File: src/rtl/unified_mem_arbiter.sv
// ---------------------------------------------------------------------------
// unified_mem_arbiter
//
// Shares one single-ported, fixed-latency unified memory between the IF-stage
// instruction fetch and the MEM-stage data access. One access is in flight at
// a time. The data side has priority. A starvation guard hands the memory to
// fetch after STARVE_MAX back-to-back data grants that found fetch waiting.
//
// Ports
//   clk, startin                     clock (rising edge), async active-low reset
//   if_req/if_addr                   fetch request, held until if_ack
//   if_rdata/if_ack                  fetched instruction, one-cycle completion pulse
//   dm_req/dm_we/dm_addr/dm_wdata    data request, held until dm_ack
//   dm_rdata/dm_ack                  load data, one-cycle completion pulse
//   mem_en/mem_we/mem_addr/mem_wdata memory issue strobe and command
//   mem_rdata                        memory read data, valid MEM_LAT cycles after mem_en
//   stall_if/stall_mem               pipeline stall lines for the two requesters
//   busy                             an access is outstanding
// ---------------------------------------------------------------------------
module unified_mem_arbiter #(
   parameter int ADDR_W     = 32,
   parameter int DATA_W     = 32,
   parameter int MEM_LAT    = 2,
   parameter int STARVE_MAX = 4
) (
   input  logic              clk,
   input  logic              startin,
   input  logic              if_req,
   input  logic [ADDR_W-1:0] if_addr,
   output logic [DATA_W-1:0] if_rdata,
   output logic              if_ack,
   input  logic              dm_req,
   input  logic              dm_we,
   input  logic [ADDR_W-1:0] dm_addr,
   input  logic [DATA_W-1:0] dm_wdata,
   output logic [DATA_W-1:0] dm_rdata,
   output logic              dm_ack,
   output logic              mem_en,
   output logic              mem_we,
   output logic [ADDR_W-1:0] mem_addr,
   output logic [DATA_W-1:0] mem_wdata,
   input  logic [DATA_W-1:0] mem_rdata,
   output logic              stall_if,
   output logic              stall_mem,
   output logic              busy
);

   localparam int CNT_W = $clog2(MEM_LAT + 1);
   localparam int SC_W  = $clog2(STARVE_MAX + 1);

   localparam logic [CNT_W-1:0] CNT_INIT   = CNT_W'(MEM_LAT - 1);
   localparam logic [SC_W-1:0]  STARVE_LIM = SC_W'(STARVE_MAX);

   typedef enum logic {S_IDLE, S_BUSY} state_e;
   typedef enum logic {OWN_IF, OWN_DM} owner_e;

   state_e            state_q, state_d;
   owner_e            owner_q, owner_d;
   logic [CNT_W-1:0]  cnt_q, cnt_d;
   logic [SC_W-1:0]   starve_q, starve_d;
   logic              wr_q, wr_d;        // access in flight is a write
   logic [DATA_W-1:0] if_hold_q, dm_hold_q;

   logic grant_if, grant_dm, done;

   // Next-state and grant logic.
   // NOTE: every signal assigned here gets a default first, so no path leaves
   // one unassigned and no latch is inferred.
   always_comb begin
      state_d  = state_q;
      owner_d  = owner_q;
      cnt_d    = cnt_q;
      starve_d = starve_q;
      wr_d     = wr_q;
      grant_if = 1'b0;
      grant_dm = 1'b0;
      done     = 1'b0;

      case (state_q)
         S_IDLE: begin
            // The grant is a combinational function of the requests, so it
            // is suppressed while reset is held to keep mem_en at zero.
            if (startin) begin
               if (if_req && starve_q == STARVE_LIM) grant_if = 1'b1;
               else if (dm_req)                      grant_dm = 1'b1;
               else if (if_req)                      grant_if = 1'b1;
            end

            if (grant_if || grant_dm) begin
               state_d = S_BUSY;
               cnt_d   = CNT_INIT;
               owner_d = grant_dm ? OWN_DM : OWN_IF;
               wr_d    = grant_dm & dm_we;
            end

            // Count data grants that left a fetch waiting; anything else
            // (fetch granted, or fetch not asking) clears the count.
            if (grant_dm && if_req)
               starve_d = (starve_q == STARVE_LIM) ? starve_q : starve_q + 1'b1;
            else
               starve_d = '0;
         end

         S_BUSY: begin
            if (cnt_q == '0) begin
               done    = 1'b1;
               state_d = S_IDLE;
            end else begin
               cnt_d = cnt_q - 1'b1;
            end
         end

         default: state_d = S_IDLE;
      endcase
   end

   // NOTE: state registers use non-blocking assignments so every flop samples
   // the pre-edge value of every other flop.
   always_ff @(posedge clk or negedge startin) begin
      if (!startin) begin
         state_q  <= S_IDLE;
         owner_q  <= OWN_IF;
         cnt_q    <= '0;
         starve_q <= '0;
         wr_q     <= 1'b0;
      end else begin
         state_q  <= state_d;
         owner_q  <= owner_d;
         cnt_q    <= cnt_d;
         starve_q <= starve_d;
         wr_q     <= wr_d;
      end
   end

   // Read-data hold registers.
   // NOTE: these data registers are reset on purpose: the requesters may read
   // rdata before their first access and must see a defined zero.
   always_ff @(posedge clk or negedge startin) begin
      if (!startin) begin
         if_hold_q <= '0;
         dm_hold_q <= '0;
      end else begin
         if (if_ack)           if_hold_q <= mem_rdata;
         if (dm_ack && !wr_q)  dm_hold_q <= mem_rdata;
      end
   end

   // Outputs.
   assign mem_en    = grant_if | grant_dm;
   assign mem_we    = grant_dm & dm_we;
   assign mem_addr  = grant_dm ? dm_addr : (grant_if ? if_addr : '0);
   assign mem_wdata = grant_dm ? dm_wdata : '0;

   assign if_ack    = done & (owner_q == OWN_IF);
   assign dm_ack    = done & (owner_q == OWN_DM);

   // In the ack cycle the memory data is passed straight through so the
   // requester can consume it without waiting for the hold register.
   assign if_rdata  = if_ack ? mem_rdata : if_hold_q;
   assign dm_rdata  = (dm_ack && !wr_q) ? mem_rdata : dm_hold_q;

   assign stall_if  = if_req & ~if_ack;
   assign stall_mem = dm_req & ~dm_ack;
   assign busy      = (state_q == S_BUSY);

endmodule

File: config.mk
export PLATFORM = ihp-sg13g2
export DESIGN_NAME = unified_mem_arbiter
export DESIGN_NICKNAME = d
export VERILOG_FILES = /design/src/rtl/unified_mem_arbiter.sv
export SDC_FILE = /design/constraint.sdc
export NUM_CORES = 1
export LEC_CHECK = 0
export ABC_AREA = 1
export BUFFER_PORTS_ARGS = -buffer_cell sg13g2_buf_2
export CAP_MARGIN = 0
export CORE_AREA = 20 20 142 145
export DETAILED_ROUTE_END_ITERATION = 8
export DIE_AREA = 0 0 162 165
export PLACE_DENSITY = 0.86
export SKIP_LAST_GASP = 1
export SLEW_MARGIN = 10
export SYNTH_ARGS = -nofsm -noshare
export SYNTH_HDL_FRONTEND = slang
export SYNTH_SLANG_ARGS = --single-unit
export TNS_END_PERCENT = 100
File: constraint.sdc
create_clock -name clk -period 1.96 [get_ports clk]
set_input_delay 0.098 -clock clk [delete_from_list [all_inputs] [get_ports clk]]
set_output_delay 0.098 -clock clk [all_outputs]
set_load 0.005 [all_outputs]
==> results of run 1 <==
critical path, cell delays in order, from the launching register on:
cell and delay, ps:
dfrbpq_1 270, nand2_2 100, nor3_2 260, inv_4 80, buf_1 190, buf_1 230, nand2_2 70, nand2_2 60
buf_2 90
power breakdown:
part | internal, uW | switching [uW]
Clock | 626 | 401
Combinational | 1000 | 1220
Sequential | 2960 | 173
sequential cells by signal, summed over array words and instances, names as in the netlist:
| signal | count |
|---|---|
| dm_hold_q | 32 |
| if_hold_q | 32 |
| starve_q | 3 |
| cnt_q | 2 |
| busy | 1 |
| owner_q | 1 |
| wr_q | 1 |
per-stage QoR:
step | cells | setup WS, ps | cell area, um2 | hold slack, ps | utilization, %
floorplan | 476 | 983 | 7070 | 195 | -
global placement | 765 | 527 | 9540 | 276 | 65.0
detailed placement | 765 | 478 | 9540 | 278 | 65.0
CTS | 823 | 114 | 10500 | 11.4 | 71.6
global route | 823 | 1.33 | 10500 | 20.8 | 71.6
finish | 823 | 177 | 10500 | 22.5 | 71.6
placed cells by master (no fill, tap or decap):
cell type      Yosys  layout
buf_2              6     267
nand2_1          113     113
dfrbpq_1          72      72
nand2_2           61      61
buf_1             22      56
inv_1             42      50
nand3_1           38      38
o21ai_1           34      34
nand4_1           33      33
dlygate4sd3_1      0      33
nor2b_1           32      32
buf_8              6      16
nor2_1             5       5
a21oi_1            5       5
xor2_1             2       2
nor2_2             1       1
nor3_2             1       1
inv_4              1       1
nand3b_1           1       1
nand2b_1           1       1
buf_4              0       1
layer usage:
layer	vias to the layer above	GRT usage, %	wire [um]
Metal3	149	18.6	10700
Metal5	-	0	3
Metal1	2265	-	-
Metal2	2027	27.7	11000
Metal4	2	0.245	915
cells by family (layout without fill, tap and decap cells):
kind of cell / after synthesis / after routing / share of synthesized area (%)
flops: 72 / 72 / 49.9
xor+xnor: 2 / 2 / 0.411
compound gates: 39 / 39 / 5.01
buf+inv: 77 / 424 / 8.42
simple gates: 286 / 286 / 36.3
final cells by class:
cell class	count	area, um2	share of cell area (%)
sequential	72	3530	33.5
clock inverter	8	43.5	0.414
clock buffer	17	392	3.73
inverter	43	240	2.28
timing repair buffer	356	3370	32.0
multi-input combinational	327	2950	28.0
worst max-delay path by stage:
stage          depth (start not counted)  start             to
2_1_floorplan                          6   busy  dm_hold_q[10]
3_3_place_gp                           8   busy    dm_rdata[2]
3_5_place_dp                           8   busy   dm_rdata[10]
4_1_cts                                8   busy   dm_rdata[10]
5_1_grt                                8   busy   dm_rdata[10]
6_report                               8   busy    dm_rdata[9]
==> run metrics, run 1 <==
commonest register cell after synthesis=dfrbpq_1; CP Data Required Time=1860 ps; CORE AREA=0.0147 mm2; leak pwr=between 0.3 and 0.4 uW; clk sinks=72; CP arrival=approximately 1700 ps; share of post-route cells with drive strength above 1=42.3%; max_cap viols=0; most frequent cell after synthesis=nand2_1; Syn Area/Cell=between 10 and 15 um2; unrepaired setup endpoints after global routing=false; ranking of synthesized cells by area=dfrbpq_1 50%, nand2_1 12%, nand2_2 9.4%, nand4_1 5.1%, nand3_1 4.9%; clk buf depth=2; crit path time final=about 1800 ps; R2R cell count=7; gpl congestion=slightly below 0.7; outcome=finished, violations left; Die Ht=between 150 and 200 um; failing checks=fanout limit; Routed Antenna Nets=0; die area=0.0267 mm2; Post-CTS Hold Fix Bufs=33; RR Startpoint=busy; Fin Setup TNS=0 ps; CTS tree=built; Critical Path Start Type=register; Syn Nets=just over 600; Highest Clock Rate=between 0.5 and 0.6 GHz; clock skew=3.20 ps; vias in the first global route=4425; largest net degree at the start of global routing=17; hold path cells=3; register area share after synthesis=49.9%; peak supply drop=approximately 0.030 V; GRT Total Usage=about 11%; I/O Pins=roughly 270; DRT iter0 DRCs=roughly 240; final setup vio count=0; ANT cells=0; Tapcell Cnt=0; biggest area consumer among synthesized cells=dfrbpq_1; die width=162 um; CTS H-tree depth=4; CP endpoint kind=primary output; Slew Viols, Final=0; register-to-register setup slack=about 570 ps; Post-CTS Setup Repair Bufs=0; beginning of the worst hold path=dm_req; row count=32; Unique masters post-synth=19; hold path endpoint=starve_q[1]; max-fanout violation count=1; post_cts resized=0; Yosys reg bits=slightly above 70; # fillers=~650; register clock-pin slew on the reported worst setup and hold paths=roughly 30 ps; Final Hold Fails=0; synth warn=1; first-pass GRT wire length=33.1 mm; critical path class=reg -> out; hpwl dp=between 15 and 20 mm; Area growth, synth to finish=48.8%; worst skew pair latency=~330 ps; Layout Nets=950; DRC viols=0; vias post-DR=about 4400; root buffer cell=buf_4; PortBufs=267; overflow left after global routing=0; initial core utilization=48.1%; pwr/cell area=606 mW/mm2; TritonRoute pass-1 iters=4; Max FO, Critical Path=8; Yosys top cell area share=between 40% and 50%; slew margin rel.=between 80% and 90%; fin crit share=approximately nine tenths; initial antenna violation count=0; number of vias per cell=between 5 and 6; CTS buffer count=17; Mapped Area=about 0.0071 mm2; Worst-Margin Slew=~310 ps; Commonest cells post-synth=113 x nand2_1, 72 x dfrbpq_1, 61 x nand2_2; Mapped Cells=around 480; overall power=between 6000 and 7000 uW; routed wire length per instance=27.5 um; worst min-delay path class=in -> reg; Routed WL=22.6 mm; reg-to-reg endpoint=dm_hold_q[9]
No activity file was read; power rests on OpenSTA's default activity.
==> run 2: changes to the inputs <==
--- a/config.mk
+++ b/config.mk
@@ -8,10 +8,10 @@
 export ABC_AREA = 1
 export BUFFER_PORTS_ARGS = -buffer_cell sg13g2_buf_2
 export CAP_MARGIN = 0
-export CORE_AREA = 20 20 142 145
+export CORE_AREA = 20 20 154 157
 export DETAILED_ROUTE_END_ITERATION = 8
-export DIE_AREA = 0 0 162 165
-export PLACE_DENSITY = 0.86
+export DIE_AREA = 0 0 174 177
+export PLACE_DENSITY = 0.73
 export SKIP_LAST_GASP = 1
 export SLEW_MARGIN = 10
 export SYNTH_ARGS = -nofsm -noshare
==> run metrics, run 2 (same netlist as run 1, synthesis figures left out) <==
largest registers=dm_hold_q: 32 flops, if_hold_q: 32 flops, starve_q: 3 flops; PortBufs=267 (unchanged); Tapcell Cnt=0 (unchanged); max_cap viols=0 (unchanged); CTS buffer count=17 (unchanged); Max FO, Critical Path=8 (unchanged); Pint=4590 uW (+0.10%); critical path class=reg -> out; worst skew pair latency=330 ps (about the same); CTS tree=built; worst min-delay path class=in -> reg; DRC viols=0 (unchanged); combinational share of power=34.7% (about the same); Fin Setup TNS=0 ps (unchanged); Final Hold Fails=0 (unchanged); commonest cells after routing, fill and taps aside=269 x buf_2, 113 x nand2_1, 72 x dfrbpq_1; hpwl dp=19.1 mm (+3.2%); CORE AREA=0.0177 mm2 (+20%); outcome=finished, violations left; clk sinks=72 (unchanged); gpl congestion=0.684 (+0.49%); clock power share=16.1% (about the same); initial antenna violation count=0 (unchanged); peak supply drop=0.00692 V (-77%); initial core utilization=40.0% (-8.1 points); CP arrival=1630 ps (-50 ps); fin crit share=88.4% (-2.6 points); Slew Viols, Final=0 (unchanged); register clock-pin slew on the reported worst setup and hold paths=30 ps (about the same); routed wl Metal4=280 um (-69%); die area=0.0308 mm2 (+15%); slew margin rel.=88.9% (+1.2 points); Worst-Margin Slew=277 ps (-29.7 ps); largest net degree at the start of global routing=17 (unchanged); hold_ws=21.9 ps (-0.575 ps); uppermost layer routed=Metal4; clock skew=3.97 ps (+0.772 ps); share of post-route cells with drive strength above 1=42.5% (+0.19 points); vias post-DR=4297 (-3.3%); final setup vio count=0 (unchanged); failing checks=fanout limit; first-pass GRT wire length=34.4 mm (+3.8%); I/O Pins=268 (unchanged); Routed WL=23.1 mm (+2.3%); CP Data Required Time=1860 ps (about the same); vias in the first global route=4629 (+4.6%); Highest Clock Rate=0.577 GHz (+2.9%); Layout Nets=951 (+0.11%); Routed Antenna Nets=0 (unchanged); wire length on Metal3=11.5 mm (+7.8%); crit path time final=1730 ps (-50.1 ps); number of vias per cell=5.21 (-3.4%); GRT Total Usage=10.2% (-1.2 points); Net Switching=1800 uW (+0.44%); CTS H-tree depth=4 (unchanged); routed wire length per instance=28.1 um (+2.2%); DRT iter0 DRCs=210 (-12%); die width=174 um (+7.4%); Sw Share=28.1% (+0.066 points); Post-Route Utilization=59.6% (-12 points); Area growth, synth to finish=48.9%; overflow left after global routing=0 (unchanged); Critical Path Start Type=register; leak pwr=0.526 uW (+47%); TritonRoute pass-1 iters=4 (unchanged); Post-CTS Setup Repair Bufs=0 (unchanged); WL Metal2=11.3 mm (+2.9%); row count=35 (+9.4%); clk buf depth=2 (unchanged); most common cell after layout, fill and taps aside=buf_2; Die Ht=177 um (+7.3%); Seq pwr share=49.1% (about the same); ANT cells=0 (unchanged); CP endpoint kind=primary output; root buffer cell=buf_4; register-to-register setup slack=640 ps (+70 ps); unrepaired setup endpoints after global routing=false; max-fanout violation count=1 (unchanged); pwr/cell area=607 mW/mm2 (about the same); post_cts resized=0 (unchanged)
[run 2: cell count changes in the layout (fill, tap and decap cells not counted)]
| cell | previous run | this run |
|---|---|---|
| buf_2 | 267 | 269 |
| buf_1 | 56 | 55 |
[run 2: layout make-up]
type | count | area, um2
clock inverter | 8 | 43.5
inverter | 43 | 240
clock buffer | 17 | 392
fill | 957 | 7130
multi-input combinational | 327 | 2950
timing repair buffer | 357 | 3380
sequential | 72 | 3530
[run 2: routing by layer]
metal | GRT usage [%] | up-vias
Metal1 | - | 2273
Metal5 | 0 | -
Metal3 | 17.7 | 56
Metal4 | 0 | 0
Metal2 | 23.6 | 1968
[run 2: critical path, stage by stage (launching register included)]
cell and delay, ps:
dfrbpq_1 210, nor2_1 100, nand3_1 230, nand3_1 180, buf_1 180, buf_1 180
nor2b_1 110, buf_2 110
[run 2: path summary, 6_finish.rpt]
path                       cells past startpoint          start       endpoint
max                                            7    starve_q[0]   mem_wdata[9]
max in group asynchronous                      5        startin  if_hold_q[31]
min reg2reg                                    2  dm_hold_q[19]  dm_hold_q[19]
min in group asynchronous                      2        startin  if_hold_q[19]
max reg2reg                                    6           busy  dm_hold_q[23]
min                                            3         dm_req    starve_q[1]
[run 2: what timing repair did]
action	4_1_cts	5_1_grt
endpoints found under the setup margin	0	0
hold endpoints to repair	65	0
hold buffers	33	0
[run 2: metrics by stage]
| stage | instance area [um2] | worst slack [ps] | total power, uW | cells |
|---|---|---|---|---|
| detailed placement | 9550 | 587 | 5340 | 766 |
| global route | 10500 | 65.0 | 6760 | 824 |
| floorplan | 7070 | 983 | 4170 | 476 |
| global placement | 9550 | 648 | 5270 | 766 |
| CTS | 10500 | 215 | 6430 | 824 |
| finish | 10500 | 227 | 6390 | 824 |
[run 2: power by group through the flow]
stage               sequential, uW  combinational, uW  clock [uW]
floorplan                     3110               1060           0
global placement              3140               2130           0
detailed placement            3150               2180           0
CTS                           3140               2240        1060
global route                  3170               2470        1120
finish                        3140               2220        1030
==> run 3: changes to the inputs <==
--- a/config.mk
+++ b/config.mk
@@ -8,9 +8,9 @@
 export ABC_AREA = 1
 export BUFFER_PORTS_ARGS = -buffer_cell sg13g2_buf_2
 export CAP_MARGIN = 0
-export CORE_AREA = 20 20 154 157
+export CORE_AREA = 20 20 148 164
 export DETAILED_ROUTE_END_ITERATION = 8
-export DIE_AREA = 0 0 174 177
+export DIE_AREA = 0 0 168 184
 export PLACE_DENSITY = 0.73
 export SKIP_LAST_GASP = 1
 export SLEW_MARGIN = 10
==> run metrics, run 3 (same netlist as run 1, synthesis figures left out) <==
outcome=finished, violations left; failing checks=fanout limit; CP endpoint kind=primary output; Tapcell Cnt=0 (unchanged); final setup vio count=0 (unchanged); crit path time final=1740 ps (+7.68 ps); beginning of the worst hold path=dm_we; register-to-register setup slack=590 ps (-50 ps); root buffer cell=buf_8; Highest Clock Rate=0.575 GHz (-0.44%); unrepaired setup endpoints after global routing=false; share of post-route cells with drive strength above 1=43.4% (+0.88 points); row count=37 (+5.7%); worst skew pair latency=290 ps (-40 ps); slew margin rel.=88.1% (-0.88 points); Layout Nets=932 (-2.0%); Die Ht=184 um (+4.0%); clk buf depth=2 (unchanged); Routed Antenna Nets=0 (unchanged); area of the multi-input gates=0.00295 mm2 (unchanged); max_cap viols=0 (unchanged); R2R cell count=7 (+1); register clock-pin slew on the reported worst setup and hold paths=30 ps (about the same); crit path cell chain=inv_1 > buf_1 > buf_1 > buf_1 > buf_1 > nand4_1 > nand2_1 > buf_2; Routed WL=22.6 mm (-2.2%); worst min-delay path class=in -> reg; hold path cells=3 (unchanged); CTS buffer count=17 (unchanged); Post-CTS Hold Fix Bufs=14 (-58%); CP arrival=1640 ps (about the same); gpl congestion=0.666 (-2.5%); ANT cells=0 (unchanged); Critical Path Most Common Cell=buf_1; CTS H-tree depth=4 (unchanged); initial core utilization=39.6% (-0.46 points); pwr/cell area=667 mW/mm2 (+10%); largest net degree at the start of global routing=17 (unchanged); first-pass GRT wire length=33.1 mm (-3.8%); GRT Total Usage=9.76% (-0.40 points); CP Data Required Time=1860 ps (about the same); RR Startpoint=busy; max-fanout violation count=1 (unchanged); vias post-DR=4304 (+0.16%); Max FO, Critical Path=8 (unchanged); post_cts resized=0 (unchanged); Area growth, synth to finish=49.6%; hold path endpoint=wr_q; Post-CTS Setup Repair Bufs=0 (unchanged); largest registers=dm_hold_q: 32 flops, if_hold_q: 32 flops, starve_q: 3 flops; fin crit share=88.8% (+0.39 points); PortBufs=267 (unchanged); DRT iter0 DRCs=209 (-0.48%); I/O Pins=268 (unchanged); die width=168 um (-3.4%); number of vias per cell=5.35 (+2.5%); Sequential Area=0.00353 mm2 (unchanged); Fin Setup TNS=0 ps (unchanged); Critical Path Start Type=register; crit-path max cell delay=240 ps (about the same); overflow left after global routing=0 (unchanged); Worst-Margin Slew=299 ps (+22.0 ps); most common cell after layout, fill and taps aside=buf_2; DRC viols=0 (unchanged); clk sinks=72 (unchanged); Slew Viols, Final=0 (unchanged); peak supply drop=0.0118 V (+70%); hpwl dp=19.0 mm (-1.0%); leak pwr=0.544 uW (+3.4%); Slowest-stage cell, CP=dfrbpq_1; commonest cells after routing, fill and taps aside=268 x buf_2, 113 x nand2_1, 72 x dfrbpq_1; hold_ws=0.843 ps (-21.0 ps); vias in the first global route=4323 (-6.6%); Final Hold Fails=0 (unchanged); initial antenna violation count=0 (unchanged); # fillers=940 (-1.8%); TritonRoute pass-1 iters=4 (unchanged); die area=0.0309 mm2 (+0.37%); reg-to-reg endpoint=dm_hold_q[21]; clock skew=2.62 ps (-1.35 ps); CORE AREA=0.0179 mm2 (+1.2%); routed wire length per instance=28.1 um (about the same); critical path class=reg -> out; CTS tree=built
==> run 3: changes by cell type in the layout (fill, tap and decap cells not counted) <==
cell           before  now
buf_2             269  268
buf_16              0   16
dlygate4sd3_1      33   14
buf_1              55   56
buf_8              16    1
buf_4               1    0
==> run 3: worst max-delay path, delay by kind of cell, from the launching register on <==
family / cells / cell delay [ps]
buffers and inverters: 6 / 910
AND/OR/NAND/NOR: 2 / 220
flip-flops: 1 / 240
==> run 3: cell type report <==
class,count,share of cell area (%)
Clock buffer,17,7.09
Clock inverter,8,0.412
Inverter,43,2.27
Multi-Input combinational cell,327,27.9
Sequential cell,72,33.4
Timing Repair Buffer,338,29.0
==> run 3: report_power, final <==
group	internal, uW	switching [uW]	total [uW]
registers	2960	171	3130
clock network	1230	498	1730
logic	984	1210	2190
==> run 3: worst max-delay path by stage <==
stage	cells past startpoint	end	startpoint	slack [ps]
2_1_floorplan	6	dm_hold_q[10]	busy	980
3_3_place_gp	8	mem_addr[22]	busy	620
3_5_place_dp	8	dm_rdata[28]	busy	550
4_1_cts	8	dm_rdata[21]	busy	230
5_1_grt	8	dm_rdata[21]	busy	70
6_report	8	mem_addr[16]	busy	220
==> run 3: per-stage QoR <==
| stage | util (%) | power, uW | area (um2) | std cells | worst slack, ps |
|---|---|---|---|---|---|
| finish | 59.2 | 7050 | 10600 | 805 | 220 |
| detailed placement | 53.5 | 5330 | 9550 | 766 | 547 |
| global route | 59.2 | 7420 | 10600 | 805 | 68.0 |
| CTS | 59.2 | 7100 | 10600 | 805 | 228 |
| global placement | 53.5 | 5270 | 9550 | 766 | 620 |
| floorplan | - | 4170 | 7070 | 476 | 983 |
==> run 3: metal layers <==
metal	part of all wire, %	routed length, um	vias to the layer above	GRT usage [%]
Metal4	2.0	447	0	0.0893
Metal5	0	0	-	0
Metal1	-	-	2237	-
Metal2	53	12100	1977	24.9
Metal3	45	10100	90	15.2
